`config.mk`:
```
export PLATFORM = asap7
export DESIGN_NAME = uart_rx_byte
export DESIGN_NICKNAME = d
export VERILOG_FILES = /design/src/rtl/uart_rx_byte.sv
export SDC_FILE = /design/constraint.sdc
export NUM_CORES = 1
export LEC_CHECK = 0
export BUFFER_PORTS_ARGS = -buffer_cell BUFx4_ASAP7_75t_R
export CAP_MARGIN = 20
export CORE_MARGIN = 1.5
export CORE_UTILIZATION = 55
export CORNER = TC
export CTS_BUF_LIST = BUFx16f_ASAP7_75t_R
export DETAILED_ROUTE_END_ITERATION = 10
export PLACE_DENSITY = 0.84
export RECOVER_POWER = 25
export SLEW_MARGIN = 25
export SYNTH_ARGS = -nofsm -noshare
export SYNTH_HDL_FRONTEND = slang
export SYNTH_SLANG_ARGS = --single-unit
```
`constraint.sdc`:
```
# times in ps, capacitances in fF
create_clock -name clk -period 340 [get_ports clk]
set_clock_uncertainty 20 [all_clocks]
set_input_delay 34 -clock clk [delete_from_list [all_inputs] [get_ports clk]]
set_output_delay 34 -clock clk [all_outputs]
set_load 3 [all_outputs]
```
`src/rtl/uart_rx_byte.sv`:
```
// -----------------------------------------------------------------------------
// uart_rx_byte
//   Asynchronous serial receiver. Deserialises 8N1 frames (8E1 when the
//   optional parity build is selected) from the board RX pin and hands each
//   good byte to the control path as a one-cycle rxrdy strobe with rxdw.
//   Malformed frames raise frame_err / parity_err pulses instead, and never
//   touch rxdw, so the downstream command decoder cannot act on corruption.
//
//   Build option: define UART_RX_PARITY_EN to receive 8E1 frames (even parity
//   bit after the data bits). Left undefined, the frame is 8N1 and parity_err
//   is tied low.
//
// Parameters
//   CLKS_PER_BIT  clock cycles per bit time (>= 8)
//   HALF_BIT      cycles from detected falling edge to start-bit centre
//
// Ports
//   clk         in   system clock, rising edge
//   rst_n       in   asynchronous active-low reset
//   rx          in   serial line, idle high, asynchronous to clk
//   rxrdy       out  one-cycle pulse: rxdw holds a newly received byte
//   rxdw[7:0]   out  last correctly received byte (LSB received first)
//   frame_err   out  one-cycle pulse: stop bit sampled low
//   parity_err  out  one-cycle pulse: parity mismatch (0 in the 8N1 build)
// -----------------------------------------------------------------------------
module uart_rx_byte #(
  parameter int CLKS_PER_BIT = 434,
  parameter int HALF_BIT     = CLKS_PER_BIT / 2
) (
  input  logic       clk,
  input  logic       rst_n,
  input  logic       rx,
  output logic       rxrdy,
  output logic [7:0] rxdw,
  output logic       frame_err,
  output logic       parity_err
);

  localparam int CW = (CLKS_PER_BIT > 1) ? $clog2(CLKS_PER_BIT) : 1;

  // Terminal counts: the counter reloads to zero at each sample point, so it
  // never runs past CLKS_PER_BIT-1.
  localparam logic [CW-1:0] BIT_LAST  = CW'(CLKS_PER_BIT - 1);
  localparam logic [CW-1:0] HALF_LAST = CW'(HALF_BIT - 1);

  localparam logic [2:0] IDLE   = 3'd0;
  localparam logic [2:0] START  = 3'd1;
  localparam logic [2:0] DATA   = 3'd2;
  localparam logic [2:0] STOP   = 3'd3;
  localparam logic [2:0] BREAK  = 3'd4;
`ifdef UART_RX_PARITY_EN
  localparam logic [2:0] PARITY = 3'd5;

  // Even parity over the data byte: the transmitted bit makes the total
  // number of ones (data + parity) even.
  function automatic logic even_parity(input logic [7:0] d);
    return ^d;
  endfunction
`endif

  logic          rx_meta_r;
  logic          rx_s;
  logic [2:0]    state_r;
  logic [CW-1:0] cnt_r;
  logic [2:0]    bit_cnt_r;
  logic [7:0]    shift_r;
  logic [7:0]    rxdw_r;
  logic          rxrdy_r;
  logic          frame_err_r;
`ifdef UART_RX_PARITY_EN
  logic          par_bad_r;
  logic          parity_err_r;
`endif

  // Two-flop synchroniser; both flops reset high so reset looks like an idle line.
  always_ff @(posedge clk or negedge rst_n) begin
    if (!rst_n) begin
      rx_meta_r <= 1'b1;
      rx_s      <= 1'b1;
    end else begin
      rx_meta_r <= rx;
      rx_s      <= rx_meta_r;
    end
  end

  // Receive FSM: baud counting, bit sampling, and registered output pulses.
  always_ff @(posedge clk or negedge rst_n) begin
    if (!rst_n) begin
      state_r      <= IDLE;
      cnt_r        <= '0;
      bit_cnt_r    <= 3'd0;
      shift_r      <= 8'h00;
      rxdw_r       <= 8'h00;
      rxrdy_r      <= 1'b0;
      frame_err_r  <= 1'b0;
`ifdef UART_RX_PARITY_EN
      par_bad_r    <= 1'b0;
      parity_err_r <= 1'b0;
`endif
    end else begin
      // Pulses are single-cycle: cleared every cycle unless set below.
      rxrdy_r      <= 1'b0;
      frame_err_r  <= 1'b0;
`ifdef UART_RX_PARITY_EN
      parity_err_r <= 1'b0;
`endif
      case (state_r)
        IDLE: begin
          cnt_r     <= '0;
          bit_cnt_r <= 3'd0;
          if (!rx_s) begin
            state_r <= START;
          end
        end

        START: begin
          // Re-check the line at the middle of the start bit; a short low
          // glitch is high again by then and is silently dropped.
          if (cnt_r == HALF_LAST) begin
            cnt_r   <= '0;
            state_r <= rx_s ? IDLE : DATA;
          end else begin
            cnt_r <= cnt_r + CW'(1);
          end
        end

        DATA: begin
          if (cnt_r == BIT_LAST) begin
            cnt_r   <= '0;
            shift_r <= {rx_s, shift_r[7:1]};
            if (bit_cnt_r == 3'd7) begin
`ifdef UART_RX_PARITY_EN
              state_r <= PARITY;
`else
              state_r <= STOP;
`endif
            end else begin
              bit_cnt_r <= bit_cnt_r + 3'd1;
            end
          end else begin
            cnt_r <= cnt_r + CW'(1);
          end
        end

`ifdef UART_RX_PARITY_EN
        PARITY: begin
          if (cnt_r == BIT_LAST) begin
            cnt_r     <= '0;
            par_bad_r <= (rx_s != even_parity(shift_r));
            state_r   <= STOP;
          end else begin
            cnt_r <= cnt_r + CW'(1);
          end
        end
`endif

        STOP: begin
          // Leaving at mid-stop lets a start bit that follows immediately
          // be caught without an idle gap.
          if (cnt_r == BIT_LAST) begin
            cnt_r <= '0;
            if (rx_s) begin
              state_r <= IDLE;
`ifdef UART_RX_PARITY_EN
              if (par_bad_r) begin
                parity_err_r <= 1'b1;
              end else begin
                rxdw_r  <= shift_r;
                rxrdy_r <= 1'b1;
              end
`else
              rxdw_r  <= shift_r;
              rxrdy_r <= 1'b1;
`endif
            end else begin
              frame_err_r <= 1'b1;
`ifdef UART_RX_PARITY_EN
              parity_err_r <= par_bad_r;
`endif
              state_r <= BREAK;
            end
          end else begin
            cnt_r <= cnt_r + CW'(1);
          end
        end

        BREAK: begin
          // A line held low after a bad stop bit must not look like a new start.
          cnt_r <= '0;
          if (rx_s) begin
            state_r <= IDLE;
          end
        end

        default: begin
          cnt_r   <= '0;
          state_r <= IDLE;
        end
      endcase
    end
  end

  assign rxrdy     = rxrdy_r;
  assign rxdw      = rxdw_r;
  assign frame_err = frame_err_r;
`ifdef UART_RX_PARITY_EN
  assign parity_err = parity_err_r;
`else
  assign parity_err = 1'b0;
`endif

endmodule

```
---- Word level (Yosys, flattened, before mapping) ----
Cells that the tools add are included.
W data, S select, Z words.
storage, ports and cells
  register bits ........................... 35
  input bits .............................. 3
cells by class
  add/sub/neg operators ................... 2
  eq/ne operators ......................... 14
  multiplexer cells ....................... 21
  reduce and logical (&&, ||, !) cells .... 7
operator list
  cell                   count
  $mux W3                9
  $mux W9                2
  $pmux W9 S2            1
  $pmux W3 S5            1
  $ne A2 B2 Y1 const B   7
  $add A9 B1 Y9 const B  1
  $eq A9 B8 Y1 const B   1
  $eq A9 B9 Y1 const B   1
  $eq A3 B2 Y1 const B   2
  $eq A3 B3 Y1 const B   2
  $mux W1                6
  $pmux W3 S2            1
  $reduce_and A3 Y1      2
  $reduce_and A6 Y1      1
  $add A3 B1 Y3 const B  1
  $eq A3 B1 Y1 const B   1
  $logic_not A3 Y1       1
  $mux W2                1
  $reduce_and A2 Y1      1
  $reduce_bool A2 Y1     1
  $reduce_or A2 Y1       1

---- Depth between registers and ports, before layout ----
Gate-level depths: netlist of run 1.
  depth in word-level cells ............... 4
  gate-level depth with buffers ........... 7
  gate-level depth less buffers ........... 5

---- Worst setup path before layout of run 1 ----
OpenSTA, ideal clock, no wires.
  path kind ............................... reg2reg
  start point ............................. reg cnt_r[4]
  end point ............................... reg shift_r[6]
  arrival time ............................ 268.2 ps
  setup slack ............................. 23.8 ps
  cell stages (with the launch flop) ...... 7
  path buffers ............................ 1
  period minus slack after synthesis ...... 316.2 ps
  cell sequence ........................... DFFASRHQNx1 > OR2x2 > OR5x2 > OR3x1 > BUFx6f > AND2x4 > AOI21x1
between the ends
  cells in the longest elaborated chain, start to end .. 2
RTL lines
  item                                line  source
  start, declared                     64    logic [CW-1:0] cnt_r;
  start signal, assigned              123   cnt_r <= cnt_r + CW'(1);
  start signal, assigned              141   cnt_r <= cnt_r + CW'(1);
  start signal, assigned              183   cnt_r <= cnt_r + CW'(1);
  $eq A9 B9 Y1                        128   if (cnt_r == BIT_LAST) begin
  $reduce_and A2 Y1 (no source line)  n/a
  end signal, assigned                130   shift_r <= {rx_s, shift_r[7:1]};
  end, declared                       66    logic [7:0] shift_r;
Every way passes these cells.
A chain may end at the register's enable or synchronous reset.

---- Final worst setup path of run 1 ----
  start point ............................. reg cnt_r[8]
  end point ............................... reg bit_cnt_r[0]
between the ends
  cells in the longest elaborated chain, start to end .. 3
RTL lines
  item                                line  source
  $eq A9 B9 Y1                        128
  $ne A2 B2 Y1 (no source line)       n/a
  $reduce_and A3 Y1 (no source line)  n/a
  end signal, assigned                138   bit_cnt_r <= bit_cnt_r + 3'd1;
  end, declared                       65    logic [2:0] bit_cnt_r;
Every way passes these cells.

==> qor.json, run 1 <==
{
  "global_route": {
    "globalRoute.busiestLayer": "M2",
    "globalRouteTotalUtil_pct": 5.17,
    "m3_usage_pct": 10.3,
    "globalRoutem2Util_pct": 11.4,
    "grt_pass1_wl_um": 650,
    "grt_use_m4_pct": 1.97,
    "first_global_vias": 1471,
    "grt_overflow_total": 0,
    "grt_max_degree": 36
  },
  "worst_setup_path": {
    "number_of_cell_instances_on_the_worst_register_to_register_path": 5,
    "crit_fanout": 9,
    "end_kind": "flip-flop",
    "crit_slowest_cell": "DFFASRHQNx1_ASAP7_75t_R",
    "crit_path_max_incr_delay_ps": 71,
    "critical_path_buf_inv_count": 0,
    "worst_r2r_startpoint": "cnt_r[8]",
    "internal_reg_to_reg_setup_slack_ps": 40,
    "worst_ep_required_time_ps": 341,
    "critical_path.startpoint_type": "flip-flop",
    "cp_top_family": "simple AND/OR/NAND/NOR gates",
    "crit-reg2reg-capture": "bit_cnt_r[0]",
    "cp_cell_sequence": "OR2x2, OR5x2, NOR3x1, AND3x1, AO21x1",
    "cp.arrival_ps": 301,
    "critical_path_class": "reg -> reg"
  },
  "routing": {
    "vias_per_cell": 5.88,
    "wl_per_cell_um": 1.42,
    "antenna_violating_nets_post_route": 0,
    "detail_route.drc_violations": 0,
    "dr.first_iter.drc_count": 8,
    "vias": 1571,
    "route.final.wire_length_um": 380,
    "detailedRoute.firstPassIterationCount": 2
  },
  "layout": {
    "fin_nets": 221,
    "insertedDiodeCount": 0,
    "post_route_cells_drive_above_1_share_pct": 26.9,
    "flow.area_growth_from_synthesis_pct": 23.6,
    "final_core_util_pct": 71.5
  },
  "timing": {
    "max_slew.worst_pin.slew_ps": 156,
    "achievable-frequency_ghz": 3.33,
    "maxSlewViolCount": 0,
    "report.final.hold_viol_count": 0,
    "maxSlewHeadroom_pct": 51.3,
    "final.period_utilization_pct": 88.3,
    "rsz0062_at_grt": "no",
    "setup_viol_count_final": 0,
    "final.setup.tns_ps": 0,
    "period_needed_ps": 300
  },
  "synthesis": {
    "synth_comb_area_leader": "simple AND/OR/NAND/NOR gates",
    "synth_cell_area_um2": 25.1,
    "avgSynthCellArea_um2": 0.153,
    "synth_simple_gate_area_share_pct": 23.6,
    "synth.yosys.warnings": 1,
    "synth.distinct_cells": 30,
    "synth_compound_gate_area_share_pct": 12.9,
    "synth_seq_cells": 35,
    "synthXorXnorAreaFrac_pct": 3.83,
    "yosysSeqAreaShare_pct": 52.8,
    "synth_top_cell_by_area": "DFFASRHQNx1_ASAP7_75t_R",
    "synth_top_cell_area_share_pct": 52.8,
    "synth_top_cells_by_area": "DFFASRHQNx1_ASAP7_75t_R (53%), NAND2x1_ASAP7_75t_R (5.2%), AOI21x1_ASAP7_75t_R (4.2%), INVx1_ASAP7_75t_R (3.8%), NOR2x1_ASAP7_75t_R (3.8%)",
    "synth_adder_area_share_pct": 0,
    "synth-async-reset-ratio_pct": 100,
    "synthFlopType": "DFFASRHQNx1_ASAP7_75t_R",
    "post_synthesis_cells": 164
  },
  "clock_network": {
    "cts_resized": 0,
    "root_buffer": "BUFx16f_ASAP7_75t_R",
    "htree_num_levels": 2,
    "post-cts-setup-buffer-count": 0,
    "clk_latency_ps": 40,
    "clkTransAtPathRegs_ps": 10,
    "numCtsBuffers": 5,
    "clock_sinks": 35,
    "tritoncts": "built",
    "postCtsHoldBufs": 2,
    "max-clock-path-buffers": 2
  },
  "floorplanning": {
    "floorplan.die_area_um2": 95.2,
    "die_width_um": 9.76,
    "design.portCount": 14,
    "core_area_um2": 43.4,
    "chipHeight_um": 9.76,
    "standard_cell_rows": 24,
    "initial_utilization_pct": 57.9
  },
  "outcome": {
    "status": "finished, final reports clean"
  },
  "power": {
    "p_per_area_nw_per_um2": 7680,
    "p_leak_nw": 25.8,
    "internal_power_uw": 178,
    "vdd.ir_drop.worst_mv": 3.05,
    "power_frac_comb_pct": 2.9,
    "netSwitchingFraction_pct": 25.3,
    "total_switching_power_uw": 60.3,
    "fraction_of_power_consumed_by_sequential_logic_pct": 30.2,
    "clkPwrFrac_pct": 66.9
  },
  "place": {
    "port-buffer-count": 12,
    "place.gp.congestion": 0.503,
    "dp.final_hpwl_um": 281
  },
  "flow_run": {
    "maxCapViolations": 0
  },
  "min_path": {
    "hold_path.class": "in -> async"
  }
}
-- power groups by stage --
stage          registers, mW  logic, mW  clock network (mW)
2_1_floorplan         0.0732    0.00352                   0
3_3_place_gp          0.0732    0.00618                   0
3_5_place_dp          0.0732    0.00627                   0
4_1_cts               0.0719    0.00664               0.161
5_1_grt               0.0719    0.00750               0.164
6_report              0.0719    0.00685               0.160
-- cells in the mapped netlist, drive strengths merged, types with 2 or more instances --
master and number:
OR5 2, AND3 3, NAND2 15, OR3 5, OA21 8, AND5 2
AOI21 9, OR4 5, BUF 7, AO21 7, DFFASRHQN 35, INV 22
OAI21 3, NOR2 12, AND4 3, XNOR2 6, OR2 4, AND2 9
-- metrics by stage --
stage / power, mW / area, um2 / hold WS (ps) / worst slack, ps / cells
3_3_place_gp: 0.0794 / 29.0 / 26.6 / 46.7 / 256
2_1_floorplan: 0.0767 / 26.6 / -12.7 / 23.8 / 198
5_1_grt: 0.244 / 31.0 / 16.2 / 33.9 / 267
3_5_place_dp: 0.0795 / 29.0 / 26.6 / 40.9 / 256
6_report: 0.238 / 31.0 / 15.2 / 39.9 / 267
4_1_cts: 0.240 / 31.0 / 0.152 / 40.9 / 266
-- state kept, by name, summed over array words and instances (netlist names) --
| signal | flops |
|---|---|
| rx_meta_r | 1 |
| state_r | 3 |
| rxrdy | 1 |
| cnt_r | 9 |
| rx_s | 1 |
| bit_cnt_r | 3 |
| rxdw | 8 |
| frame_err | 1 |
| shift_r | 8 |
-- worst max-delay path by stage --
stage	start	endpoint	slack [ps]	depth (start not counted)
6_report	cnt_r[8]	bit_cnt_r[0]	40	5
3_5_place_dp	cnt_r[8]	bit_cnt_r[0]	41	5
5_1_grt	cnt_r[8]	bit_cnt_r[0]	34	5
2_1_floorplan	cnt_r[4]	shift_r[6]	24	6
3_3_place_gp	cnt_r[8]	shift_r[7]	47	5
4_1_cts	cnt_r[8]	bit_cnt_r[0]	41	5
-- cell usage in the layout (no fill, tap or decap), drive strengths merged --
master and count:
AND4 3, XNOR2 6, NOR3 1, TIEHI 35
DFFASRHQN 35, OA211 1, OR2 4, AO21 7
OR5 2, TIELO 1, AOI21 9, OA21 8
AO33 1, INV 25, AND5 2, AND3 3
OR4 5, NAND3 1, NOR2 12, AND2 9
BUF 25, OAI21 3, OR3 5, NAND2 15
AOI22 1
-- per-layer routing --
layer	share of wire [%]	vias up	wire length, um
M7	0	-	0
M6	0	0	0
M5	2.1	0	8
M4	8.4	12	32
M3	51	78	195
M2	38	876	144
M1	-	605	-
-- kinds of logic after synthesis --
family | Yosys count
AO/OA/AOI/OAI | 30
XOR/XNOR | 6
buffers and inverters | 29
flip-flops | 35
other | 2
AND/OR/NAND/NOR | 62
-- area by class of cell --
class	instances	area (um2)
fill	200	12.3
tie	36	1.57
timing repair buffer	20	1.85
clock inverter	3	0.248
tap	48	1.40
multi-input combinational	98	10.1
inverter	22	0.962
clock buffer	5	1.60
sequential	35	13.3
Power figures use the tool's default switching activity.
==> run 2, diff against run 1 <==
--- a/config.mk
+++ b/config.mk
@@ -12,7 +12,7 @@
 export CORNER = TC
 export CTS_BUF_LIST = BUFx16f_ASAP7_75t_R
 export DETAILED_ROUTE_END_ITERATION = 10
-export PLACE_DENSITY = 0.84
+export PLACE_DENSITY = 0.77
 export RECOVER_POWER = 25
 export SLEW_MARGIN = 25
 export SYNTH_ARGS = -nofsm -noshare
==> run 2 against run 1 <==
Compared with the run above:
- maximum frequency is 0.45% higher
- global-route usage is 0.16 points higher
- critical endpoint unchanged
- non-clock buffer count is 1 lower
- final cell count is 0.37% lower
==> qor.json, run 2 (synthesized netlist as in run 1, its figures left out) <==
{
  "routing": {
    "vias_per_cell": {"value": 5.99, "change": "+1.8%"},
    "antenna_violating_nets_post_route": {"value": 0, "change": "unchanged"},
    "wl_m3": {"value": 206, "unit": "um", "change": "+5.6%"},
    "route.final.wire_length": {"value": 396, "unit": "um", "change": "+4.2%"},
    "dr.first_iter.drc_count": {"value": 40, "change": "+32"},
    "wl_per_cell": {"value": 1.49, "unit": "um", "change": "+4.6%"},
    "detailedRoute.firstPassIterationCount": {"value": 2, "change": "unchanged"},
    "wl_m2": {"value": 152, "unit": "um", "change": "+5.6%"},
    "wl_m4": {"value": 29, "unit": "um", "change": "-9.4%"},
    "detail_route.drc_violations": {"value": 0, "change": "unchanged"},
    "vias": {"value": 1593, "change": "+1.4%"},
    "routed.top_layer": "M5"
  },
  "timing": {
    "period_needed": {"value": 299, "unit": "ps", "change": "-1.35 ps"},
    "max_slew.worst_pin.slew": {"value": 155, "unit": "ps", "change": "-1.14 ps"},
    "rsz0062_at_grt": "no",
    "maxSlewViolCount": {"value": 0, "change": "unchanged"},
    "setup_viol_count_final": {"value": 0, "change": "unchanged"},
    "final.period_utilization": {"value": 87.9, "unit": "%", "change": "-0.40 points"},
    "report.final.hold_viol_count": {"value": 0, "change": "unchanged"},
    "achievable-frequency": {"value": 3.35, "unit": "GHz", "change": "+0.45%"},
    "maxSlewHeadroom": {"value": 51.6, "unit": "%", "change": "+0.36 points"},
    "worst_hold_slack": {"value": 1.49, "unit": "ps", "change": "-13.7 ps"},
    "final.setup.tns": {"value": 0, "unit": "ps", "change": "unchanged"}
  },
  "power": {
    "p_leak": {"value": 25.6, "unit": "nW", "change": "-0.66%"},
    "vdd.ir_drop.worst": {"value": 3.08, "unit": "mV", "change": "+1.1%"},
    "clkPwrFrac": {"value": 66.5, "unit": "%", "change": "-0.4 points"},
    "internal_power": {"value": 177, "unit": "uW", "change": "-0.74%"},
    "power_frac_comb": {"value": 2.8, "unit": "%", "change": "about the same"},
    "netSwitchingFraction": {"value": 24.7, "unit": "%", "change": "-0.60 points"},
    "p_per_area": {"value": 7590, "unit": "nW/um2", "change": "-1.1%"},
    "total_switching_power": {"value": 57.9, "unit": "uW", "change": "-3.9%"},
    "fraction_of_power_consumed_by_sequential_logic": {"value": 30.7, "unit": "%", "change": "+0.5 points"}
  },
  "place": {
    "place.gp.congestion": {"value": 0.497, "change": "-1.2%"},
    "placed_instance_area": {"value": 29.0, "unit": "um2", "change": "unchanged"},
    "port-buffer-count": {"value": 12, "change": "unchanged"},
    "dp.final_hpwl": {"value": 290, "unit": "um", "change": "+3.3%"}
  },
  "min_path": {
    "hold_end": "rx_meta_r",
    "hold_path.class": "in -> reg",
    "hp-start": "rx",
    "whs_path_depth": 2
  },
  "worst_setup_path": {
    "crit_slowest_cell": "DFFASRHQNx1_ASAP7_75t_R",
    "critical_path_class": "reg -> reg",
    "end_kind": "flip-flop",
    "cp.arrival": {"value": 300, "unit": "ps", "change": "about the same"},
    "crit_fanout": {"value": 9, "change": "unchanged"},
    "cp_cell_sequence": "OR2x2, OR5x2, NOR3x1, AND3x1, AO21x1",
    "crit-reg2reg-capture": "bit_cnt_r[0]",
    "crit_path_max_incr_delay": {"value": 70, "unit": "ps", "change": "about the same"},
    "number_of_cell_instances_on_the_worst_register_to_register_path": {"value": 5, "change": "unchanged"},
    "critical_path.startpoint_type": "flip-flop",
    "worst_ep_required_time": {"value": 341, "unit": "ps", "change": "about the same"},
    "internal_reg_to_reg_setup_slack": {"value": 41, "unit": "ps", "change": "about the same"},
    "worst_r2r_startpoint": "cnt_r[8]"
  },
  "floorplanning": {
    "floorplan.die_area": {"value": 95.2, "unit": "um2", "change": "unchanged"},
    "chipHeight": {"value": 9.76, "unit": "um", "change": "unchanged"},
    "standard_cell_rows": {"value": 24, "change": "unchanged"},
    "core_area": {"value": 43.4, "unit": "um2", "change": "unchanged"},
    "initial_utilization": {"value": 57.9, "unit": "%", "change": "unchanged"},
    "design.portCount": {"value": 14, "change": "unchanged"},
    "die_width": {"value": 9.76, "unit": "um", "change": "unchanged"}
  },
  "clock_network": {
    "clkTransAtPathRegs": {"value": 10, "unit": "ps", "change": "about the same"},
    "tritoncts": "built",
    "max-clock-path-buffers": {"value": 2, "change": "unchanged"},
    "root_buffer": "BUFx16f_ASAP7_75t_R",
    "numCtsBuffers": {"value": 5, "change": "unchanged"},
    "clk_latency": {"value": 40, "unit": "ps", "change": "about the same"},
    "post-cts-setup-buffer-count": {"value": 0, "change": "unchanged"},
    "htree_num_levels": {"value": 2, "change": "unchanged"},
    "clock_sinks": {"value": 35, "change": "unchanged"}
  },
  "layout": {
    "largest_register_ffs": {"value": 9, "change": "unchanged"},
    "filler_cell_count": {"value": 199, "change": "-0.50%"},
    "insertedDiodeCount": {"value": 0, "change": "unchanged"},
    "layout.cells.most_common_list": "DFFASRHQNx1_ASAP7_75t_R (35), TIEHIx1_ASAP7_75t_R (35), INVx1_ASAP7_75t_R (23), NAND2x1_ASAP7_75t_R (15)",
    "post_route_cells_drive_above_1_share": {"value": 26.1, "unit": "%", "change": "-0.79 points"},
    "layout.cell_area.non_filler": {"value": 30.9, "unit": "um2", "change": "-0.42%"},
    "top_register": "cnt_r",
    "fin_nets": {"value": 220, "change": "-0.45%"},
    "flow.area_growth_from_synthesis_pct": 23.0
  },
  "outcome": {
    "status": "finished, final reports clean"
  },
  "global_route": {
    "grt_max_degree": {"value": 36, "change": "unchanged"},
    "first_global_vias": {"value": 1427, "change": "-3.0%"},
    "globalRouteTotalUtil": {"value": 5.32, "unit": "%", "change": "+0.16 points"},
    "grt_pass1_wl": {"value": 668, "unit": "um", "change": "+2.8%"},
    "grt_overflow_total": {"value": 0, "change": "unchanged"}
  },
  "flow_run": {
    "maxCapViolations": {"value": 0, "change": "unchanged"}
  }
}
[run 2: layout make-up]
type	instances	area (um2)	share of cell area [%]
tie	36	1.57	5.09
clock buffer	5	1.60	5.19
tap	48	1.40	4.53
multi-input combinational	98	10.1	32.8
sequential	35	13.3	42.9
clock inverter	3	0.190	0.613
inverter	22	0.962	3.11
timing repair buffer	19	1.78	5.75
[run 2: worst max-delay path by stage]
stage,cells after the start,to,start
finish,5,bit_cnt_r[0],cnt_r[8]
global route,5,bit_cnt_r[0],cnt_r[8]
CTS,5,bit_cnt_r[0],cnt_r[8]
detailed placement,5,shift_r[7],cnt_r[8]
global placement,5,shift_r[7],cnt_r[8]
floorplan,6,shift_r[6],cnt_r[4]
[run 2: metal layers]
metal  up-vias  track usage [%]
M2         899             11.7
M3          79             10.4
M7           -                0
M1         603                -
M6           0                0
M4          12             2.18
M5           0             1.61
[run 2: timing repair]
| action | CTS | global route |
|---|---|---|
| resized for setup | 0 | 0 |
| hold buffers | 2 | 0 |
| setup endpoints to repair | 0 | 0 |
| hold endpoints to repair | 34 | 0 |
[run 2: power by group through the flow]
stage / clock, mW / combinational [mW] / sequential (mW)
after floorplan: 0 / 0.00352 / 0.0732
after global placement: 0 / 0.00620 / 0.0732
after detailed placement: 0 / 0.00625 / 0.0732
after CTS: 0.157 / 0.00663 / 0.0720
after global routing: 0.160 / 0.00726 / 0.0720
final: 0.156 / 0.00668 / 0.0720
[run 2: worst max-delay path: cells and delay by family (launching register included)]
family / cells / cell delay, ps
AO/OA/AOI/OAI: 1 / 16
AND/OR/NAND/NOR: 4 / 173
flip-flops: 1 / 70
[run 2: through the flow]
stage	cells	total power [mW]	setup slack [ps]	utilization [%]
finish	266	0.235	41.2	71.2
global route	266	0.239	37.1	71.2
CTS	266	0.235	41.3	71.3
detailed placement	256	0.0795	40.3	66.8
global placement	256	0.0794	46.3	66.8
floorplan	198	0.0767	23.8	-
